===== config.mk =====
export PLATFORM = asap7
export DESIGN_NAME = menu_multicampo
export DESIGN_NICKNAME = d
export VERILOG_FILES = /design/src/rtl/menu_multicampo.sv
export SDC_FILE = /design/constraint.sdc
export NUM_CORES = 1
export LEC_CHECK = 0
export ABC_CLOCK_PERIOD_IN_PS = 436
export BUFFER_PORTS_ARGS = -buffer_cell BUFx2_ASAP7_75t_R
export CAP_MARGIN = 20
export CORE_MARGIN = 1
export CORE_UTILIZATION = 60
export CORNER = BC
export DETAILED_ROUTE_END_ITERATION = 12
export GPL_TIMING_DRIVEN = 0
export HOLD_SLACK_MARGIN = 2.0
export PLACE_DENSITY = 0.8
export SLEW_MARGIN = 25
export SYNTH_ARGS = -nofsm -noshare
export SYNTH_HDL_FRONTEND = slang
export SYNTH_SLANG_ARGS = --single-unit

===== constraint.sdc =====
# times in ps, capacitances in fF
create_clock -name clock -period 436 [get_ports clock]
set_input_delay 21.8 -clock clock [delete_from_list [all_inputs] [get_ports clock]]
set_output_delay 21.8 -clock clock [all_outputs]
set_load 5 [all_outputs]

===== src/rtl/menu_multicampo.sv =====
// Multi-field menu selector: FIELDS independent option indices stepped by left/right arrows.
// Optional auto-repeat on a held arrow is built when MENU_AUTOREPEAT_EN is defined.
module menu_multicampo #(
    parameter int                                  FIELDS        = 6,
    parameter int                                  MAX_OPTS      = 16,
    // Field 0 occupies the least significant byte.
    parameter logic [FIELDS*8-1:0]                 OPTS          = {8'd4, 8'd2, 8'd4, 8'd3, 8'd16, 8'd3},
    parameter logic [FIELDS*$clog2(MAX_OPTS)-1:0]  DEFAULTS      = '0,
    parameter logic [FIELDS-1:0]                   WRAP_MASK     = 6'b001010,
    parameter int                                  HOLD_DELAY    = 50_000_000,
    parameter int                                  REPEAT_PERIOD = 10_000_000,
    localparam int                                 IDX_W         = $clog2(MAX_OPTS),
    localparam int                                 SEL_W         = (FIELDS > 1) ? $clog2(FIELDS) : 1
) (
    input  logic                      clock,
    input  logic                      reset,
    input  logic                      right_arrow_pressed,
    input  logic                      left_arrow_pressed,
    input  logic [SEL_W-1:0]          menu_sel,
    input  logic                      load_initial,
    input  logic                      lock,
    output logic [FIELDS*IDX_W-1:0]   valores,
    output logic [IDX_W-1:0]          valor_sel,
    output logic                      mudou,
    output logic                      no_limite
);

    logic [IDX_W-1:0] idx_q    [FIELDS];
    logic [IDX_W-1:0] idx_d    [FIELDS];
    logic [IDX_W-1:0] dflt     [FIELDS];
    logic [IDX_W-1:0] last_idx [FIELDS];
    logic [FIELDS-1:0] sel_hit;

    logic right_prev_q, right_prev_d;
    logic left_prev_q, left_prev_d;
    logic edge_r, edge_l;
    logic rep_r, rep_l;
    logic step_r, step_l;

    logic [IDX_W-1:0] valor_sel_q, valor_sel_d, valor_sel_rst;
    logic             mudou_q, mudou_d;
    logic             any_change;

    if (REPEAT_PERIOD < 1 || REPEAT_PERIOD > HOLD_DELAY) begin : g_bad_timing
        $error("menu_multicampo: REPEAT_PERIOD=%0d must be in 1..HOLD_DELAY=%0d",
               REPEAT_PERIOD, HOLD_DELAY);
    end

    for (genvar gi = 0; gi < FIELDS; gi++) begin : g_field
        localparam int N = int'(OPTS[8*gi +: 8]);
        localparam int D = int'(DEFAULTS[IDX_W*gi +: IDX_W]);

        if (N < 2 || N > MAX_OPTS) begin : g_bad_opts
            $error("menu_multicampo: field %0d option count %0d out of range", gi, N);
        end
        if (D >= N) begin : g_bad_default
            $error("menu_multicampo: field %0d default %0d not below count %0d", gi, D, N);
        end

        assign last_idx[gi] = IDX_W'(N - 1);
        assign dflt[gi]     = (D >= N) ? IDX_W'(N - 1) : IDX_W'(D);
        assign sel_hit[gi]  = (int'(menu_sel) == gi);
        assign valores[IDX_W*gi +: IDX_W] = idx_q[gi];
    end

    // The edge registers follow the arrow level even during reset, so an arrow
    // held through reset is not mistaken for a fresh press afterwards.
    assign right_prev_d = right_arrow_pressed;
    assign left_prev_d  = left_arrow_pressed;
    assign edge_r       = right_arrow_pressed & ~right_prev_q;
    assign edge_l       = left_arrow_pressed & ~left_prev_q;

`ifdef MENU_AUTOREPEAT_EN
    localparam int CNT_W = $clog2(HOLD_DELAY + 1);

    logic [CNT_W-1:0] hold_cnt_q, hold_cnt_d;
    logic [SEL_W-1:0] rep_sel_q, rep_sel_d;
    logic             rep_fire;

    always_comb begin
        hold_cnt_d = '0;
        rep_fire   = 1'b0;
        rep_sel_d  = menu_sel;
        if ((right_arrow_pressed ^ left_arrow_pressed) && !lock && (menu_sel == rep_sel_q)) begin
            if (hold_cnt_q == CNT_W'(HOLD_DELAY)) begin
                rep_fire   = 1'b1;
                hold_cnt_d = CNT_W'(HOLD_DELAY - REPEAT_PERIOD + 1);
            end else begin
                hold_cnt_d = hold_cnt_q + CNT_W'(1);
            end
        end
    end

    always_ff @(posedge clock) begin
        if (!reset) begin
            hold_cnt_q <= '0;
            rep_sel_q  <= menu_sel;
        end else begin
            hold_cnt_q <= hold_cnt_d;
            rep_sel_q  <= rep_sel_d;
        end
    end

    assign rep_r = rep_fire & right_arrow_pressed;
    assign rep_l = rep_fire & left_arrow_pressed;
`else
    assign rep_r = 1'b0;
    assign rep_l = 1'b0;
`endif

    always_comb begin
        step_r = (edge_r | rep_r) & ~(edge_l | rep_l);
        step_l = (edge_l | rep_l) & ~(edge_r | rep_r);
    end

    always_comb begin
        any_change    = 1'b0;
        valor_sel_d   = '0;
        valor_sel_rst = '0;
        no_limite     = 1'b0;
        for (int f = 0; f < FIELDS; f++) begin
            idx_d[f] = idx_q[f];
            if (load_initial) begin
                idx_d[f] = dflt[f];
            end else if (!lock && sel_hit[f]) begin
                if (step_r) begin
                    if (idx_q[f] != last_idx[f]) begin
                        idx_d[f] = idx_q[f] + IDX_W'(1);
                    end else if (WRAP_MASK[f]) begin
                        idx_d[f] = '0;
                    end
                end else if (step_l) begin
                    if (idx_q[f] != '0) begin
                        idx_d[f] = idx_q[f] - IDX_W'(1);
                    end else if (WRAP_MASK[f]) begin
                        idx_d[f] = last_idx[f];
                    end
                end
            end
            if (idx_d[f] != idx_q[f]) begin
                any_change = 1'b1;
            end
            if (sel_hit[f]) begin
                valor_sel_d   = idx_d[f];
                valor_sel_rst = dflt[f];
                if (!WRAP_MASK[f] && (idx_q[f] == '0 || idx_q[f] == last_idx[f])) begin
                    no_limite = 1'b1;
                end
            end
        end
        mudou_d = any_change;
    end

    always_ff @(posedge clock) begin
        right_prev_q <= right_prev_d;
        left_prev_q  <= left_prev_d;
        if (!reset) begin
            for (int f = 0; f < FIELDS; f++) begin
                idx_q[f] <= dflt[f];
            end
            valor_sel_q <= valor_sel_rst;
            mudou_q     <= 1'b0;
        end else begin
            for (int f = 0; f < FIELDS; f++) begin
                idx_q[f] <= idx_d[f];
            end
            valor_sel_q <= valor_sel_d;
            mudou_q     <= mudou_d;
        end
    end

    assign valor_sel = valor_sel_q;
    assign mudou     = mudou_q;

endmodule

===== asap7_excerpts/config.mk =====
# Some lines of asap7/config.mk
# The design's config.mk overrides what is set with ?=.
export DONT_USE_CELLS          = *x1p*_ASAP7* *xp*_ASAP7*
export DONT_USE_CELLS          += SDF* ICG*
export IO_PLACER_H             ?= M4
export IO_PLACER_V             ?= M5
export PLACE_DENSITY ?= 0.60
export MIN_ROUTING_LAYER       ?= M2
export MIN_CLK_ROUTING_LAYER   ?= M4
export MAX_ROUTING_LAYER       ?= M7

===== asap7_excerpts/tech.lef =====
# Some lines of asap7/lef/asap7_tech_1x_201209.lef
LAYER M1
  TYPE ROUTING ;
  DIRECTION VERTICAL ;
  PITCH 0.036 ;
  WIDTH 0.018 ;
END M1
LAYER M2
  TYPE ROUTING ;
  DIRECTION HORIZONTAL ;
  WIDTH 0.018 ;
  PITCH 0.045 0.036 ;
END M2
LAYER M3
  TYPE ROUTING ;
  DIRECTION VERTICAL ;
  PITCH 0.036 ;
  WIDTH 0.018 ;
END M3
LAYER M4
  TYPE ROUTING ;
  DIRECTION HORIZONTAL ;
  PITCH 0.048 ;
  WIDTH 0.024 ;
END M4
LAYER M5
  TYPE ROUTING ;
  DIRECTION VERTICAL ;
  PITCH 0.048 ;
  WIDTH 0.024 ;
END M5
LAYER M6
  TYPE ROUTING ;
  DIRECTION HORIZONTAL ;
  PITCH 0.064 ;
  WIDTH 0.032 ;
END M6
LAYER M7
  TYPE ROUTING ;
  DIRECTION VERTICAL ;
  PITCH 0.064 ;
  WIDTH 0.032 ;
  TYPE ROUTING ;
  DIRECTION VERTICAL ;
END M7
# Some lines of asap7/lef/asap7sc7p5t_28_R_1x_220121a.lef
SITE asap7sc7p5t
  CLASS CORE ;
  SIZE 0.054 BY 0.270 ;
END asap7sc7p5t

===== asap7_excerpts/setRC.tcl =====
# Some lines of asap7/setRC.tcl
# Resistance in kohm and capacitance in fF, per um of wire. Final timing uses extracted values instead.
set_layer_rc -layer M2 -resistance 4.62311E-02 -capacitance 1.84542E-01
set_layer_rc -layer M3 -resistance 3.63251E-02 -capacitance 1.53955E-01
set_layer_rc -layer M4 -resistance 2.03083E-02 -capacitance 1.89434E-01
set_layer_rc -layer M5 -resistance 1.93005E-02 -capacitance 1.71593E-01
set_layer_rc -layer M6 -resistance 1.18619E-02 -capacitance 1.76146E-01
set_layer_rc -layer M7 -resistance 1.25311E-02 -capacitance 1.47030E-01
set_wire_rc -signal -resistance 3.23151E-02 -capacitance 1.73323E-01
set_wire_rc -clock -resistance 5.13971E-02 -capacitance 1.44549E-01

===== asap7_excerpts/cells.lib =====
/* An excerpt, not the whole library; the values are those that the flow read. Cells: for some kinds
   of gate, the type with the most instances after synthesis of the first run. Some cells of the
   worst setup path after layout of the first run are included. Delay tables are given for some arcs
   of that path, cut to the rows and columns near its slews and loads. Where several tables fit an
   arc's edges, the slowest sets its delay; tables that set no delay on this path are left out. All
   files have the units and conditions of the first. Everything else is left out. */
/* asap7/lib/NLDM/asap7sc7p5t_INVBUF_RVT_FF_nldm_220122.lib.gz */
library (asap7sc7p5t_INVBUF_RVT_FF_nldm_211120) {
  delay_model : table_lookup;
  capacitive_load_unit (1,ff);
  leakage_power_unit : "1pW";
  time_unit : "1ps";
  voltage_unit : "1V";
  nom_temperature : 0;
  nom_voltage : 0.77;
  operating_conditions (PVT_0P77V_0C) {
    process : 1;
    temperature : 0;
    voltage : 0.77;
  }
  cell (BUFx2_ASAP7_75t_R) {
    area : 0.0729;
    leakage_power () {
      value : 86.9786;
    }
    pin (Y) {
      direction : output;
      function : "A";
      max_capacitance : 92.16;
    }
    pin (A) {
      direction : input;
      capacitance : 0.577042;
    }
  }
  cell (INVx1_ASAP7_75t_R) {
    area : 0.04374;
    leakage_power () {
      value : 32.6162;
    }
    pin (Y) {
      direction : output;
      function : "!A";
      max_capacitance : 46.08;
    }
    pin (A) {
      direction : input;
      capacitance : 0.683716;
    }
  }
}
/* asap7/lib/NLDM/asap7sc7p5t_OA_RVT_FF_nldm_211120.lib.gz */
library (asap7sc7p5t_OA_RVT_FF_nldm_211120) {
  lu_table_template (delay_template_7x7_x1) {
    variable_1 : input_net_transition;
    variable_2 : total_output_net_capacitance;
  }
  cell (OA21x2_ASAP7_75t_R) {
    area : 0.10206;
    pin (Y) {
      direction : output;
      function : "(A1 * B) + (A2 * B)";
      max_capacitance : 92.16;
      timing () {
        related_pin : "B";
        timing_sense : positive_unate;
        timing_type : combinational;
        when : "(A1 * !A2)";
        cell_fall (delay_template_7x7_x1) {
          index_1 ("5, 10, 20");
          index_2 ("1.44, 2.88, 5.76");
          values ( \
            "12.4676, 14.6307, 18.3546", \
            "14.1212, 16.2854, 20.017", \
            "17.225, 19.4093, 23.1649" \
          );
        }
      }
    }
    pin (A1) {
      direction : input;
      capacitance : 0.618357;
    }
    pin (A2) {
      direction : input;
      capacitance : 0.64849;
    }
    pin (B) {
      direction : input;
      capacitance : 0.636321;
    }
  }
}
/* asap7/lib/NLDM/asap7sc7p5t_SIMPLE_RVT_FF_nldm_211120.lib.gz */
library (asap7sc7p5t_SIMPLE_RVT_FF_nldm_250407) {
  lu_table_template (delay_template_7x7) {
    variable_1 : input_net_transition;
    variable_2 : total_output_net_capacitance;
  }
  cell (AND2x2_ASAP7_75t_R) {
    area : 0.08748;
    pin (Y) {
      direction : output;
      function : "(A * B)";
      max_capacitance : 92.16;
      timing () {
        related_pin : "B";
        timing_sense : positive_unate;
        timing_type : combinational;
        cell_rise (delay_template_7x7) {
          index_1 ("10, 20");
          index_2 ("5.76, 11.52");
          values ( \
            "22.8394, 30.7643", \
            "25.5252, 33.439" \
          );
        }
      }
    }
    pin (A) {
      direction : input;
      capacitance : 0.565527;
    }
    pin (B) {
      direction : input;
      capacitance : 0.577011;
    }
  }
  cell (OR4x1_ASAP7_75t_R) {
    area : 0.10206;
    cell_leakage_power : 68.2901;
    leakage_power () {
      value : 68.2901;
    }
    pin (Y) {
      direction : output;
      function : "(A) + (B) + (C) + (D)";
      max_capacitance : 46.08;
      timing () {
        related_pin : "B";
        timing_sense : positive_unate;
        timing_type : combinational;
        cell_fall (delay_template_7x7) {
          index_1 ("20, 40");
          index_2 ("0.72, 1.44, 2.88");
          values ( \
            "26.8262, 29.6945, 34.3977", \
            "30.6761, 33.656, 38.4304" \
          );
        }
      }
    }
    pin (A) {
      direction : input;
      capacitance : 0.65693;
    }
    pin (B) {
      direction : input;
      capacitance : 0.613645;
    }
    pin (C) {
      direction : input;
      capacitance : 0.612334;
    }
    pin (D) {
      direction : input;
      capacitance : 0.630443;
    }
  }
  cell (XNOR2x2_ASAP7_75t_R) {
    area : 0.16038;
    pin (Y) {
      direction : output;
      function : "(A * B) + (!A * !B)";
      max_capacitance : 92.16;
      timing () {
        related_pin : "B";
        timing_sense : negative_unate;
        timing_type : combinational;
        when : "!A";
        cell_fall (delay_template_7x7) {
          index_1 ("10, 20, 40");
          index_2 ("2.88, 5.76, 11.52, 23.04");
          values ( \
            "28.3497, 32.6001, 39.9901, 53.7281", \
            "30.2613, 34.5213, 41.9206, 55.6373", \
            "32.8804, 37.1038, 44.4967, 58.2212" \
          );
        }
      }
    }
    pin (A) {
      direction : input;
      capacitance : 1.08224;
    }
    pin (B) {
      direction : input;
      capacitance : 1.01434;
    }
  }
}

# Use of the excerpt's cells after synthesis of the first run
# lib_cell n total_area_um2
set synth_cell_usage {}
lappend synth_cell_usage {INVx1 36 1.575}
lappend synth_cell_usage {OR4x1 33 3.368}
lappend synth_cell_usage {BUFx2 32 2.333}
lappend synth_cell_usage {OA21x2 22 2.245}
lappend synth_cell_usage {AND2x2 21 1.837}
lappend synth_cell_usage {XNOR2x2 12 1.925}
lappend synth_cell_usage {{types not in the excerpt (29)} 242 31.989}
lappend synth_cell_usage {total 398 45.271}

# Slew, load and delay along the final worst setup path of the first run
# Extracted parasitics: loads include the wires, and delays are computed at the effective capacitance, not at the whole load.
dict set report layout_path_start {
  path_type {reg2reg}
  launch_clock_arrival_ps 39.3
}
# lib_cell arc edges wire_delay_in_ps in_slew_ps fanout output_load_fF arc_delay_ps out_arrival_ps
set layout_path_arcs {}
lappend layout_path_arcs {DFFHQNx1 {CLK to QN} {rise to rise} 0.0 25.0 2 1.71 43.1 82.5}
lappend layout_path_arcs {AND2x2 {B to Y} {rise to rise} 0.1 19.0 9 8.55 28.8 111.4}
lappend layout_path_arcs {XNOR2x2 {B to Y} {rise to fall} 0.5 30.2 7 7.30 36.8 148.7}
lappend layout_path_arcs {BUFx2 {A to Y} {fall to fall} 1.3 25.3 10 11.59 31.8 181.7}
lappend layout_path_arcs {OR4x1 {B to Y} {fall to fall} 1.2 34.0 2 2.20 34.9 217.8}
lappend layout_path_arcs {OA21x2 {B to Y} {fall to fall} 0.2 18.4 2 2.15 17.7 235.7}
lappend layout_path_arcs {OR4x1 {D to Y} {fall to fall} 0.2 10.4 1 1.68 29.9 265.7}
lappend layout_path_arcs {AOI21x1 {A1 to Y} {fall to rise} 0.2 15.4 1 1.55 11.3 277.3}
lappend layout_path_arcs {OA31x2 {A3 to Y} {rise to rise} 0.2 19.4 1 0.85 21.2 298.7}
dict set report layout_capture {
  arrival_time_ps 298.7
  t_required_ps 468.6
  path_slack_ps 169.9
}

==> flow_summary_export.csv, run 1 <==
group,metric,value,unit
outcome,status,"finished clean",
detailed_routing,vias,4235,
timing,min_period_over_period,0.610,
timing,tns,0,ps
synth,synth_cell_types,35,
hold_path,hold_path.class,"in -> reg",
synth,synth_ff_type,"DFFHQNx1",
clock_tree,cts.path.max_buffers,2,
worst_setup_path,cp.required,469,ps
synth,synth.top_cell.area_share,0.200,
clock_tree,cts_setup_buffers,0,
synth,synth_comb_area_leader,"simple AND/OR/NAND/NOR gates",
detailed_routing,dr.first_iter.drc_count,111,
finish,final_area,50.9,µm²
detailed_routing,wl_per_cell,2.46,µm
synth,synthArstFlopShare,0,
worst_setup_path,r2r_cells,8,
timing,rsz0062_at_grt,"false",
clock_tree,cts_tree,"done",
place,dp_hpwl,929,µm
synth,yosys.area.top_type,"DFFHQNx1",
synth,ys_ff_latch,31,
floorplanning,num_rows,31,
synth,synthAdderAreaFrac,0,
worst_setup_path,start_kind,"flop",
worst_setup_path,end_kind,"flop",
synth,synth_compound_area_frac,0.255,
clock_tree,clk_latency,40,ps
detailed_routing,wl_m4,193,µm
clock_tree,clock_sinks,31,
grt,grt_pass1_vias,3740,
floorplanning,die_h,10.7,µm
synth,netlist_area,45.3,µm²
synth,yosysSeqAreaShare,0.200,
clock_tree,clockRootBuffer,"BUFx2",
floorplanning,core,72.3,µm²
synth,syn_avg_cell_area,0.114,µm²
place,placed_cell_area,49.8,µm²
floorplanning,die_area,114,µm²
flow_run,drv_cap,0,
finish,diodes,0,
finish,drive_gt1_frac,0.371,
timing,worst_pin_slew,63.2,ps
grt,globalRouteTotalUtil,0.137,
detailed_routing,wl,1.25,mm
finish,final_cell_mix,"78 x BUFx2, 36 x INVx1, 33 x OR4x1",
timing,fmax,3760,MHz
power,ir_worst_vdd,1.25,mV
timing,max_slew_margin,0.802,
synth,yosysWarnings,2,
synth,syn_inst,398,
hold_path,hold_depth,3,
detailed_routing,final_antenna_net_count,0,
detailed_routing,route.m3.wl,601,µm
timing,finalHoldViolCount,0,
grt,grt_pass1_wl,1.92,mm
timing,skew,4.18,ps
worst_setup_path,crit_type,"reg -> reg",
finish,final_common_cell,"BUFx2",
grt,gr-total-overflow,0,
detailed_routing,wl_m2,420,µm
finish,areaGrowthSynthToFinish,12.3,%
worst_setup_path,crit_fanout,10,
place,place.gp.congestion,0.647,
synth,synthXorXnorAreaFrac,0.0461,
timing,maxSlewViolCount,0,
detailed_routing,drt_pre_antenna_iters,4,
synth,synth_nets,407,
synth,yosys.area_share.simple,0.402,
timing,finalWorstPathRequiredPeriod,266,ps
power,powerDensity,4720,nW/µm²
place,io_buffers,37,
clock_tree,cts_made_buffers,5,
detailed_routing,via_per_inst,8.32,
power,p_leak,34.1,nW
floorplanning,die_w,10.7,µm
synth,yosys-top-cells-area,"DFFHQNx1 20%, OR4x1 7.4%, OR3x1 5.8%",
floorplanning,boundaryPins,39,
worst_setup_path,critPathArrivalTime,299,ps
grt,grt_max_degree,11,
finish,layout.nets,455,
floorplanning,initial_utilization,0.626,
detailed_routing,drc,0,
clock_tree,clkTransAtPathRegs,25,ps
clock_tree,cts.htree.levels,2,
timing,setup_viol,0,
==> timing repair <==
item | 4_1_cts | 5_1_grt
resized for setup | 0 | 0
endpoints found under the hold margin | 2 | 0
hold buffers | 4 | 0
==> state kept, by name (all words and copies together) (netlist names) <==
register / flops
idx_q: 24
left_prev_q: 1
mudou: 1
right_prev_q: 1
valor_sel: 4
==> Yosys cell counts (14+ instances only) <==
library cell  number
AND4x1            14
BUFx2             32
OR3x1             30
AO21x1            18
OA21x2            22
NOR2x1            18
DFFHQNx1          31
AND2x2            21
AND3x1            22
OR4x1             33
INVx1             36
==> per-stage QoR <==
stage          hold slack [ps]  instances   util  setup slack [ps]  power, W
2_1_floorplan             12.6        398      -               191  0.000153
3_3_place_gp              25.3        497  0.688               172  0.000164
3_5_place_dp              25.6        497  0.688               173  0.000164
4_1_cts                   5.29        509  0.703               174  0.000239
5_1_grt                   5.16        509  0.703               166  0.000244
6_report                  6.42        509  0.703               170  0.000240
==> routing by layer <==
metal	part of all wire	track usage	up-vias
M1	-	-	1566
M2	0.33	0.327	2177
M3	0.48	0.271	436
M4	0.15	0.0335	56
M5	0.032	0.0293	0
M6	0	0	0
M7	0	0	-
==> critical path, cell delays in order (launching register included) <==
cell      delay, ps
DFFHQNx1         43
AND2x2           29
XNOR2x2          37
BUFx2            32
OR4x1            35
OA21x2           18
OR4x1            30
AOI21x1          11
OA31x2           21
==> worst paths after layout <==
check | start | to | slack, ps
setup / recovery | left_prev_q$_DFF_P_ | valor_sel[0]$_SDFF_PN0_ | 170
setup reg to reg | left_prev_q$_DFF_P_ | valor_sel[0]$_SDFF_PN0_ | 170
hold / removal | left_arrow_pressed | left_prev_q$_DFF_P_ | 6
hold reg to reg | idx_q[0][6]$_SDFF_PN0_ | idx_q[0][6]$_SDFF_PN0_ | 58
==> layout make-up <==
type	instances	area, µm²
clock buffers	7	0.714
repair buffers	41	2.99
clock inverters	1	0.0729
flip-flops and latches	31	9.04
well taps	62	1.81
multi-input cells	294	31.8
fillers	413	21.5
inverters	38	1.69
plain buffers	35	2.71
==> logic make-up after synthesis <==
kind of cell	count (synthesis)
DFF	31
xor gates and xnor gates	13
and+or+nand+nor	187
AOI/OAI and AO/OA	94
buffers and inverters	73
==> where the power goes <==
part | switching [W] | total (W) | internal, W
sequential | 0.000000560 | 0.000108 | 0.000107
combinational | 0.0000349 | 0.0000539 | 0.0000190
clock | 0.0000410 | 0.0000786 | 0.0000376
Power figures use the tool's default switching activity.
==> inputs of run 2 (changes only) <==
--- a/config.mk
+++ b/config.mk
@@ -5,7 +5,7 @@
 export SDC_FILE = /design/constraint.sdc
 export NUM_CORES = 1
 export LEC_CHECK = 0
-export ABC_CLOCK_PERIOD_IN_PS = 436
+export ABC_CLOCK_PERIOD_IN_PS = 270
 export BUFFER_PORTS_ARGS = -buffer_cell BUFx2_ASAP7_75t_R
 export CAP_MARGIN = 20
 export CORE_MARGIN = 1
==> constraint.sdc (replaced) <==
# times in ps, capacitances in fF
create_clock -name clock -period 270 [get_ports clock]
set_input_delay 13.5 -clock clock [delete_from_list [all_inputs] [get_ports clock]]
set_output_delay 13.5 -clock clock [all_outputs]
set_load 5 [all_outputs]
==> run 2 against run 1 <==
Compared with the run above: combinational power increased by 60%; sequential power increased by 61%; power increased by 61%; non-clock buffer count increased by 1; clock skew decreased by 0.29 ps; register-to-register slack got worse by 170 ps; design area increased by 0.14%; critical path type unchanged; largest cell class unchanged.
==> flow_summary_export.csv, run 2 (same netlist as run 1, synthesis figures left out) <==
group,metric,value,unit
detailed_routing,drc,0,
finish,layout.nets,456,
power,ir_worst_vdd,2.04,mV
finish,final_common_cell,"BUFx2",
finish,top_register,"idx_q",
power,power,0.000388,W
finish,largest_register_ffs,24,
timing,min_period_over_period,0.983,
timing,skew,3.89,ps
finish,areaGrowthSynthToFinish,12.5,%
power,powerDensity,7620,nW/µm²
detailed_routing,drt_pre_antenna_iters,4,
worst_setup_path,critPathArrivalTime,305,ps
floorplanning,core,72.3,µm²
worst_setup_path,crit_type,"reg -> reg",
grt,grt_pass1_vias,3735,
worst_setup_path,start_kind,"flop",
finish,final_cell_mix,"79 x BUFx2, 36 x INVx1, 33 x OR4x1",
worst_setup_path,crit_fanout,10,
place,placed_cell_area,49.8,µm²
detailed_routing,final_antenna_net_count,0,
place,place.gp.congestion,0.647,
power,p_leak,34.1,nW
grt,gr-total-overflow,0,
worst_setup_path,cp.required,310,ps
grt,globalRouteTotalUtil,0.136,
flow_run,drv_cap,0,
worst_setup_path,end_kind,"flop",
clock_tree,cts.htree.levels,2,
detailed_routing,vias,4349,
clock_tree,cts_made_buffers,5,
finish,final_area,50.9,µm²
timing,finalWorstPathRequiredPeriod,265,ps
finish,fillers,412,
detailed_routing,wl,1.25,mm
grt,grt_max_degree,11,
finish,drive_gt1_frac,0.373,
floorplanning,die_h,10.7,µm
clock_tree,clock_sinks,31,
floorplanning,initial_utilization,0.626,
timing,finalHoldViolCount,0,
outcome,status,"finished clean",
place,dp_hpwl,929,µm
finish,diodes,0,
floorplanning,die_area,114,µm²
timing,setup_viol,0,
timing,max_slew_margin,0.810,
timing,fmax,3770,MHz
detailed_routing,wl_per_cell,2.45,µm
timing,rsz0062_at_grt,"false",
floorplanning,die_w,10.7,µm
clock_tree,cts_setup_buffers,0,
floorplanning,boundaryPins,39,
clock_tree,cts.path.max_buffers,2,
grt,grt_pass1_wl,1.92,mm
finish,final_util,0.704,
clock_tree,clkTransAtPathRegs,25,ps
timing,worst_pin_slew,60.7,ps
floorplanning,num_rows,31,
hold_path,hold_path.class,"in -> reg",
clock_tree,cts_tree,"done",
timing,tns,0,ps
clock_tree,clk_latency,40,ps
timing,maxSlewViolCount,0,
detailed_routing,dr.first_iter.drc_count,96,
place,io_buffers,37,
clock_tree,ctsResizeCount,0,
detailed_routing,via_per_inst,8.53,
clock_tree,clockRootBuffer,"BUFx2",
## run 2: changes by cell type in the layout (fill, tap and decap cells not counted), sizes merged
| cell | change |
|---|---|
| BUF | +1 |
## run 2: area by class of cell
type / instances / area [µm²] / share of cell area
buffer: 34 / 2.64 / 0.0518
clock buffer: 7 / 0.714 / 0.0140
clock inverter: 1 / 0.0729 / 0.00143
inverter: 38 / 1.69 / 0.0332
multi-input combinational: 294 / 31.8 / 0.625
sequential: 31 / 9.04 / 0.177
tap: 62 / 1.81 / 0.0355
timing repair buffer: 43 / 3.13 / 0.0616
## run 2: metrics by stage
step,setup slack (ps),std cells,hold slack [ps]
finish,4.68,510,8.50
CTS,7.84,511,8.83
detailed placement,6.83,497,17.3
global route,1.99,510,8.53
global placement,6.45,497,17.0
floorplan,24.8,398,4.30
## run 2: report_power, final
group          leakage, nW  internal (W)  switching, W
Sequential            5.08      0.000173   0.000000909
Combinational         28.5     0.0000306     0.0000559
Clock                0.582     0.0000607     0.0000668
## run 2: final timing paths
path	slack (ps)	end	startpoint	cells after the start
min reg2reg	58	idx_q[0][6]$_SDFF_PN0_	idx_q[0][6]$_SDFF_PN0_	2
max reg2reg	5	mudou$_SDFF_PN0_	right_prev_q$_DFF_P_	9
min	9	valor_sel[1]$_SDFF_PN0_	reset	3
max	5	mudou$_SDFF_PN0_	right_prev_q$_DFF_P_	9
## run 2: layer usage
| layer | wire length [µm] | track usage |
|---|---|---|
| M2 | 408 | 0.328 |
| M3 | 593 | 0.270 |
| M4 | 204 | 0.0332 |
| M5 | 43 | 0.0293 |
| M6 | 0 | 0 |
| M7 | 0 | 0 |
## run 2: repair_timing
item / CTS / global route
hold endpoints to repair: 2 / 0
hold buffers: 6 / 0
endpoints found under the setup margin: 0 / 1
## run 2: worst max-delay path, stage by stage (launching register included)
cell and delay (ps):
DFFHQNx1 43, AND2x2 20, BUFx2 24, BUFx2 30, OR5x1 36, OA21x2 15, OA211x2 25, AO22x1 20
OR4x1 30, OA31x2 18
